$ cat config.mk
export PLATFORM = asap7
export DESIGN_NAME = hilo_unit
export DESIGN_NICKNAME = d
export VERILOG_FILES = /design/src/rtl/hilo_unit.sv
export SDC_FILE = /design/constraint.sdc
export NUM_CORES = 1
export LEC_CHECK = 0
export BUFFER_PORTS_ARGS = -buffer_cell BUFx2_ASAP7_75t_R
export CAP_MARGIN = 20
export CORE_ASPECT_RATIO = 1.1
export CORE_MARGIN = 1
export CORE_UTILIZATION = 47
export CORNER = BC
export CTS_CLUSTER_SIZE = 30
export DETAILED_ROUTE_END_ITERATION = 8
export GPL_TIMING_DRIVEN = 0
export PLACE_DENSITY_LB_ADDON = 0.25
export SYNTH_ARGS = -nofsm -noshare
export SYNTH_HDL_FRONTEND = slang
export SYNTH_SLANG_ARGS = --single-unit
export TNS_END_PERCENT = 1
$ cat constraint.sdc
# times in ps, capacitances in fF
create_clock -name clk -period 260 [get_ports clk]
set_input_delay 39 -clock clk [delete_from_list [all_inputs] [get_ports clk]]
set_output_delay 39 -clock clk [all_outputs]
set_load 0.5 [all_outputs]
$ cat src/rtl/hilo_unit.sv
// rtl/hilo_unit.sv - HI/LO multiply sequencer wrapped around the combinational multU
// Optional signed-product correction is enabled by defining HILO_SIGNED_MULT_EN.
module hilo_unit #(
  parameter int WIDTH   = 32,
  parameter int LATENCY = 4
) (
  input  logic               clk,
  input  logic               reset,
  input  logic               start,
  input  logic [WIDTH-1:0]   op_a,
  input  logic [WIDTH-1:0]   op_b,
  input  logic               is_signed,
  output logic [WIDTH-1:0]   mult_a,
  output logic [WIDTH-1:0]   mult_b,
  input  logic [2*WIDTH-1:0] mult_product,
  input  logic               mthi,
  input  logic               mtlo,
  input  logic [WIDTH-1:0]   wdata,
  input  logic               rd_req,
  output logic [WIDTH-1:0]   hi,
  output logic [WIDTH-1:0]   lo,
  output logic               busy,
  output logic               done,
  output logic               stall
);

  localparam int CW = (LATENCY > 1) ? $clog2(LATENCY) : 1;

  typedef enum logic [1:0] {IDLE, WAIT, WRITE} state_t;

  state_t             state;
  logic [CW-1:0]      count;
  logic               signed_q;
  logic [2*WIDTH-1:0] result;

`ifdef HILO_SIGNED_MULT_EN
  // multU is unsigned; subtract the cross terms a negative operand contributes
  always_comb begin
    result = mult_product;
    if (signed_q) begin
      if (mult_a[WIDTH-1]) result = result - {mult_b, {WIDTH{1'b0}}};
      if (mult_b[WIDTH-1]) result = result - {mult_a, {WIDTH{1'b0}}};
    end
  end
`else
  logic unused_signed;
  assign unused_signed = signed_q;
  assign result        = mult_product;
`endif

  assign stall = rd_req & busy;

  always_ff @(posedge clk or posedge reset) begin
    if (reset) begin
      state    <= IDLE;
      count    <= '0;
      signed_q <= 1'b0;
      mult_a   <= '0;
      mult_b   <= '0;
      hi       <= '0;
      lo       <= '0;
      busy     <= 1'b0;
      done     <= 1'b0;
    end else begin
      done <= 1'b0;
      case (state)
        IDLE: begin
          if (mthi) hi <= wdata;
          if (mtlo) lo <= wdata;
          if (start) begin
            mult_a   <= op_a;
            mult_b   <= op_b;
            signed_q <= is_signed;
            count    <= CW'(LATENCY - 1);
            busy     <= 1'b1;
            state    <= WAIT;
          end
        end
        WAIT: begin
          if (count == '0) state <= WRITE;
          else             count <= count - CW'(1);
        end
        WRITE: begin
          hi    <= result[2*WIDTH-1:WIDTH];
          lo    <= result[WIDTH-1:0];
          done  <= 1'b1;
          busy  <= 1'b0;
          state <= IDLE;
        end
        default: begin
          busy  <= 1'b0;
          state <= IDLE;
        end
      endcase
    end
  end

endmodule

After elaboration in Yosys (flattened, before gate mapping). Index checks and enable logic that the tools add are counted.

Flip-flop bits (word level): 134. Input port bits: 167. Output and inout port bits: 131. Word-level logic and storage cells: 41.

$add $sub $neg: 1. Eq/ne operators: 7. Muxes and demuxes: 13. Bitwise gates (word level): 2. Reductions and logical operators: 10.

Operators with widths (count): $pmux W32 S2 (2); $mux W32 (2); $ne A2 B2 Y1 const B (5); $reduce_and A2 Y1 (5); $mux W2 (4); $pmux W2 S2 (2); $logic_not A2 Y1 (2); $reduce_bool A2 Y1 (2); $reduce_and A3 Y1 (1); $eq A2 B1 Y1 const B (1); $eq A2 B2 Y1 const B (1); $mux W1 (2); $pmux W1 S2 (1); $sub A2 B1 Y2 const B (1); $and A1 B1 Y1 (1); $not A1 Y1 (1).

Depth between registers and ports, before layout. Gate-level depths: netlist of the first run.

Depth in word-level cells: 3. Depth in mapped cells: 6. Gate-level depth less buffers: 3.

Least setup slack after synthesis of the first run. OpenSTA, ideal clock, no wires.

Path type: register to register. Start: register state[0]. End: register mult_a[0]. Library setup time: 14.6 ps. Arrival time: 134.6 ps. Data required time: 245.4 ps. Path slack: 110.7 ps. Stages on the path, launching flop included: 6. Buffers on the path: 3. Period minus slack after synthesis: 149.3 ps. Cell sequence: DFFASRHQNx1 > BUFx12f > NAND3x2 > BUFx3 > BUFx6f > OA21x2.

Longest elaborated chain between the ends: 2.

Ends and longest elaborated chain: from (decl) (line 31) `state_t state;`; from (signal assigned) (line 55) `state <= IDLE;`; from (signal assigned) (line 76) `state <= WAIT;`; from (signal assigned) (line 80) `if (count == '0) state <= WRITE;`; $logic_not A2 Y1 (line 66) `case (state)`; $reduce_and A2 Y1 (no line); to (signal assigned) (line 71) `mult_a <= op_a;`; to (decl) (line 13) `output logic [WIDTH-1:0] mult_a,`.

Every way passes these cells. A chain may end at the register's enable or synchronous reset.

Worst setup path in the final report of the first run.
Start: register busy. End: output stall.

Longest elaborated chain between the ends: 1.

Ends and longest elaborated chain: from (decl) (line 22) `output logic busy,`; from (signal assigned) (line 62) `busy <= 1'b0;`; from (signal assigned) (line 75) `busy <= 1'b1;`; from (signal assigned) (line 87) `busy <= 1'b0;`; $and A1 B1 Y1 (line 51) `assign stall = rd_req & busy;`; to (decl) (line 24) `output logic stall`.

Every way passes these cells.

==> impl_metrics.yaml, run 1 <==
timing:
  tightest_slew_ps: 79.38
  tns_ps: 0
  fmax_ghz: 5.556
  fin_crit_sh_pct: 69.22
  hold_viol: 0
  holdWs_ps: 2.552
  rsz0062_at_grt: "no"
  setup_violations: 0
  period_minus_slack_ps: 180.0
  maxSlewHeadroom_pct: 75.19
  drv_slew: 0
  clock_skew_ps: 4.049
cts:
  cts.clk_slew.worst_paths_ps: 14
  numCtsBuffers: 17
  clkLatencyLatePin_ps: 62
  cts_max_level: 4
  cts-root-buf: "BUFx4"
  postCtsSetupBuffers: 0
  clock_sinks: 134
  clockBufferDepth: 2
  cts_tree: "done"
route:
  ant_nets: 0
  m2_length_um: 942
  firstDrtPassIters: 4
  drc: 0
  vias: 9515
  route.m3.wl_mm: 1.505
  wl_mm: 3.020
  m4_length_um: 440
  viasPerCell: 6.373
  drt_iter0_drc: 191
  top_layer_used: "M5"
  avgRoutedWirePerCell_um: 2.023
layout:
  area_growth_pct: 45.55
  fin_cells: 1493
  antenna_cells: 0
  drive_gt1_share_pct: 44.73
  multi_input_area_sq_um: 38.39
  nFillCells: 1168
  regArea_sq_um: 50.80
  nets: 1531
  fin_util_pct: 69.12
placement:
  dp_cells: 1306
  port-buffer-count: 296
  gp_routability_congestion: 0.5564
  dp_hpwl_mm: 2.162
run_status:
  status: "complete, no violations"
grt:
  grt_usage_pct: 12.26
  grt_max_degree: 59
  overflow: 0
  grt_pass1_wl_mm: 4.572
  grt_pass1_vias: 9056
critical_path:
  worstPathCellList: "INVx1 -> AND2x2 -> BUFx2"
  crit_path_max_incr_delay_ps: 40
  endpoint_kind: "output pin"
  cpMaxStageDelayCell: "DFFASRHQNx1"
  crit_required_ps: 221
  critical-path-top-delay-family: "flip-flops"
  cp_max_fo: 3
  crit_buf_inv: 2
  crit_type: "register to output pin"
  arrival_ps: 141
  critPathLaunchType: "register"
synthesis:
  ys.flop_type: "DFFASRHQNx1"
  ys_seq_elements: 134
  ys_types: 23
  avgSynthCellArea_sq_um: 0.1402
  syn_area_sq_um: 106.4
  yosysWarningCount: 1
  synth_top_area_share_pct: 47.73
  async_flop_share_pct: 100.0
  postSynthCellCount: 759
  synth.top_cells.by_area: "DFFASRHQNx1, AOI211x1, INVx1, AO32x1, OA21x2"
  seq_area_frac_synth_pct: 47.73
  yosys.area.top_type: "DFFASRHQNx1"
floorplanning:
  die_area_sq_um: 290.7
  rows: 58
  start_util_pct: 47.49
  die_w_um: 16.35
  ios: 298
  core_area_sq_um: 224.1
  die_y_um: 17.78
hold_path:
  worstHoldPathType: "input port to register"
job:
  cap_violations: 0
pwr:
  power_density_mw_per_mm2: 31560
  peakVddDrop_mv: 7.788
  p_leak_nw: 74.80
[cell families (layout without fill, tap and decap cells)]
group / Yosys count / count (layout) / synth area share, %
buf+inv: 288 / 773 / 16.15
other cells: 1 / 134 / 0.04110
flops: 134 / 134 / 47.73
compound gates: 198 / 198 / 24.28
simple gates: 138 / 138 / 11.80
[per-layer routing]
| layer | vias up | global-route usage (%) |
|---|---|---|
| M3 | 824 | 25.11 |
| M4 | 159 | 5.255 |
| M1 | 3535 | - |
| M2 | 4997 | 26.18 |
| M7 | - | 0 |
| M5 | 0 | 3.721 |
| M6 | 0 | 0 |
[sequential cells by signal, summed over array words and instances (netlist names)]
signal  count
done        1
hi         32
lo         32
mult_b     32
count       2
state       2
mult_a     32
busy        1
[final cells by class]
cell class                      instances  area share (%)
Sequential cell                       134           32.79
Tie cell                              134           3.784
Tap cell                              116           2.184
Inverter                              232           6.617
Multi-Input combinational cell        336           24.78
Clock inverter                         13           1.261
Timing Repair Buffer                  453           21.64
Buffer                                 56           4.499
Clock buffer                           19           2.438
[worst register-to-register path, delay by kind of cell, from the launching register on]
kind | cells | stage delay [ps]
buf+inv | 3 | 62
flops | 1 | 48
simple gates | 2 | 23
compound gates | 1 | 17
[synthesized netlist by cell type (2+ instances only)]
| cell | instances |
|---|---|
| INVx1 | 230 |
| DFFASRHQNx1 | 134 |
| OA21x2 | 66 |
| NAND2x1 | 65 |
| AND3x1 | 64 |
| AO32x1 | 64 |
| AOI211x1 | 64 |
| BUFx2 | 22 |
| BUFx6f | 17 |
| BUFx3 | 9 |
| BUFx12f | 8 |
| AND2x4 | 3 |
| AND2x2 | 2 |
| AO21x1 | 2 |
[placed cells by master, fill, tap and decap left out]
master	Yosys	final
BUFx2	22	473
INVx1	230	229
DFFASRHQNx1	134	134
TIEHIx1	1	134
OA21x2	66	66
NAND2x1	65	65
AO32x1	64	64
AND3x1	64	64
AOI211x1	64	64
BUFx6f	17	17
BUFx10	0	16
BUFx3	9	9
BUFx12f	8	8
INVx5	1	7
AND2x4	3	3
INVx3	0	3
AND2x2	2	2
AO21x1	2	2
INVx4	0	2
CKINVDCx6p67	0	2
BUFx16f	0	2
NAND3x2	1	1
AND4x1	1	1
INVx2	1	1
AOI22x1	1	1
OR4x1	1	1
NAND3x1	1	1
AOI21x1	1	1
BUFx4	0	1
BUFx8	0	1
CKINVDCx5p33	0	1
BUFx12	0	1
[power breakdown]
part,internal (W),total [W],switching [W]
clock network,0.000443,0.000814,0.000371
logic,0.00128,0.00236,0.00108
registers,0.00141,0.00172,0.000310
total,0.00313,0.00489,0.00176
[per-stage QoR]
step                power (W)  area, sq um  worst slack, ps
finish               0.004888        154.9            80.03
CTS                  0.004878        153.1            78.07
detailed placement   0.004021        137.9            100.9
global placement     0.003994        137.2            43.37
global route         0.005059        154.9            73.65
floorplan            0.003310        112.3            101.3
[path summary, 6_finish.rpt]
check / from / endpoint / slack [ps] / cells after the start
hold reg to reg: count[1] / count[1] / 47 / 1
setup reg to reg: state[0] / mult_a[30] / 94 / 6
max in group asynchronous: reset / hi[0] / 148 / 6
setup / recovery: busy / stall / 80 / 3
hold / removal: mult_product[0] / lo[0] / 3 / 4
min in group asynchronous: reset / mult_a[26] / 11 / 4
[what timing repair did]
| action | CTS | global route |
|---|---|---|
| hold buffers | 131 | 24 |
| endpoints found under the hold margin | 150 | 24 |
| resized for setup | 0 | 0 |
| endpoints found under the setup margin | 0 | 0 |
Power figures use the tool's default switching activity.
==> run 2: changes to the inputs <==
--- a/config.mk
+++ b/config.mk
@@ -9,7 +9,7 @@
 export CAP_MARGIN = 20
 export CORE_ASPECT_RATIO = 1.1
 export CORE_MARGIN = 1
-export CORE_UTILIZATION = 47
+export CORE_UTILIZATION = 52
 export CORNER = BC
 export CTS_CLUSTER_SIZE = 30
 export DETAILED_ROUTE_END_ITERATION = 8
==> constraint.sdc (replaced) <==
# times in ps, capacitances in fF
create_clock -name clk -period 187 [get_ports clk]
set_input_delay 28.05 -clock clk [delete_from_list [all_inputs] [get_ports clk]]
set_output_delay 28.05 -clock clk [all_outputs]
set_load 0.5 [all_outputs]
==> run 2 against run 1 <==
  * Combinational power increased by 61%
  * Hold slack got worse by 1.3 ps
  * Non-clock buffer count is 169 higher
  * Critical path type is now register to register
  * Highest routed layer unchanged
  * Critical endpoint is now lo[14]
  * Clock skew rose by 1.2 ps
  * Via count rose by 10%
  * Cell area increased by 7.4%
  * Die area is 8.5% lower
==> impl_metrics.yaml, run 2 (same netlist as run 1, synthesis figures left out) <==
floorplanning:
  ios: 298
  die_y_um: 17.00
  core_area_sq_um: 202.1
  start_util_pct: 52.66
  die_area_sq_um: 265.9
  rows: 55
  die_w_um: 15.64
pwr:
  peakVddDrop_mv: 16.08
  power_density_mw_per_mm2: 44000
  p_leak_nw: 82.22
cts:
  clock_sinks: 134
  cts.clk_slew.worst_paths_ps: 12
  clkLatencyLatePin_ps: 63
  cts_max_level: 4
  cts-root-buf: "BUFx4"
  cts.repair.resized: 0
  numCtsBuffers: 17
  cts_tree: "done"
  clockBufferDepth: 2
route:
  avgRoutedWirePerCell_um: 2.021
  firstDrtPassIters: 4
  drt_iter0_drc: 265
  drc: 0
  ant_nets: 0
  vias: 10500
  wl_mm: 3.347
  viasPerCell: 6.341
layout:
  mostFrequentLayoutCell: "BUFx2"
  drive_gt1_share_pct: 50.78
  nFillCells: 859
  fin_util_pct: 82.36
  area_growth_pct: 56.39
  antenna_cells: 0
  final_cell_mix: "BUFx2, INVx1, DFFASRHQNx1, TIEHIx1, OA21x2"
  nets: 1700
critical_path:
  cp_max_fo: 10
  critPathLaunchType: "register"
  crit_required_ps: 233
  arrival_ps: 224
  crit_type: "register to register"
  endpoint_kind: "register"
timing:
  drv_slew: 0
  clock_skew_ps: 5.210
  period_minus_slack_ps: 177.9
  setup_violations: 0
  tightest_slew_ps: 83.48
  fin_crit_sh_pct: 95.12
  tns_ps: 0
  rsz0062_at_grt: "no"
  maxSlewHeadroom_pct: 73.91
  hold_viol: 0
  fmax_ghz: 5.622
grt:
  grt_pass1_vias: 9882
  grt_pass1_wl_mm: 4.972
  overflow: 0
  grt_max_degree: 57
  grt_usage_pct: 14.77
placement:
  dp_hpwl_mm: 2.113
  port-buffer-count: 296
  gp_routability_congestion: 0.5698
run_status:
  status: "complete, no violations"
job:
  cap_violations: 0
hold_path:
  worstHoldPathType: "input port to asynchronous set/reset pin"
==> run 2: through the flow <==
step / cells / worst slack [ps] / total power (W) / hold WS (ps) / area (sq um)
after floorplan: 892 / 37.72 / 0.004602 / 29.73 / 112.3
after detailed placement: 1300 / 27.38 / 0.005587 / 40.53 / 137.7
after global placement: 1298 / -16.53 / 0.005546 / 44.40 / 137.0
final: 1656 / 9.126 / 0.007324 / 1.255 / 166.4
after CTS: 1600 / 15.75 / 0.007098 / -18.33 / 162.3
after global routing: 1656 / 5.582 / 0.007535 / 0.2946 / 166.4
==> run 2: power by group <==
group          leakage [nW]  internal [W]  switching [W]
clock network          4.64      0.000667       0.000468
registers              16.3       0.00196       0.000439
logic                  61.3       0.00212        0.00167
==> run 2: worst max-delay path: stages, from the launching register on <==
cell	delay, ps
DFFASRHQNx1	48
BUFx12f	18
INVx5	7
BUFx12f	14
BUFx6f	15
AO32x1	25
AOI211x1	10
BUFx2	15
==> run 2: timing repair <==
item | 4_1_cts | 5_1_grt
hold endpoints to repair | 155 | 21
setup buffers | 0 | 0
hold buffers | 268 | 56
==> run 2: final timing paths <==
path,startpoint,endpoint,slack (ps),cells past startpoint
worst max-delay path,state[0],lo[14],9,7
worst min-delay path,reset,mult_b[3],1,4
worst max register to register,state[0],lo[14],9,7
worst min register to register,count[1],count[1],47,1
max in group asynchronous,reset,hi[30],76,6
min in group clk,op_b[11],mult_b[11],2,4
==> run 2: layout make-up <==
| cell class | count | area (sq um) | area share (%) |
|---|---|---|---|
| Buffer | 56 | 6.969 | 4.187 |
| Clock buffer | 23 | 4.330 | 2.602 |
| Clock inverter | 9 | 0.7873 | 0.4731 |
| Inverter | 232 | 10.25 | 6.159 |
| Multi-Input combinational cell | 336 | 38.39 | 23.07 |
| Sequential cell | 134 | 50.80 | 30.52 |
| Tap cell | 110 | 3.208 | 1.927 |
| Tie cell | 134 | 5.861 | 3.522 |
| Timing Repair Buffer | 622 | 45.84 | 27.54 |
==> run 2: metal layers <==
layer  vias up  wire length, um  track usage [%]
M3        1073             1705            31.66
M4         187              517            6.064
M1        3873                -                -
M2        5367              956            30.11
M7           -                0                0
M6           0                0                0
M5           0              168            4.478
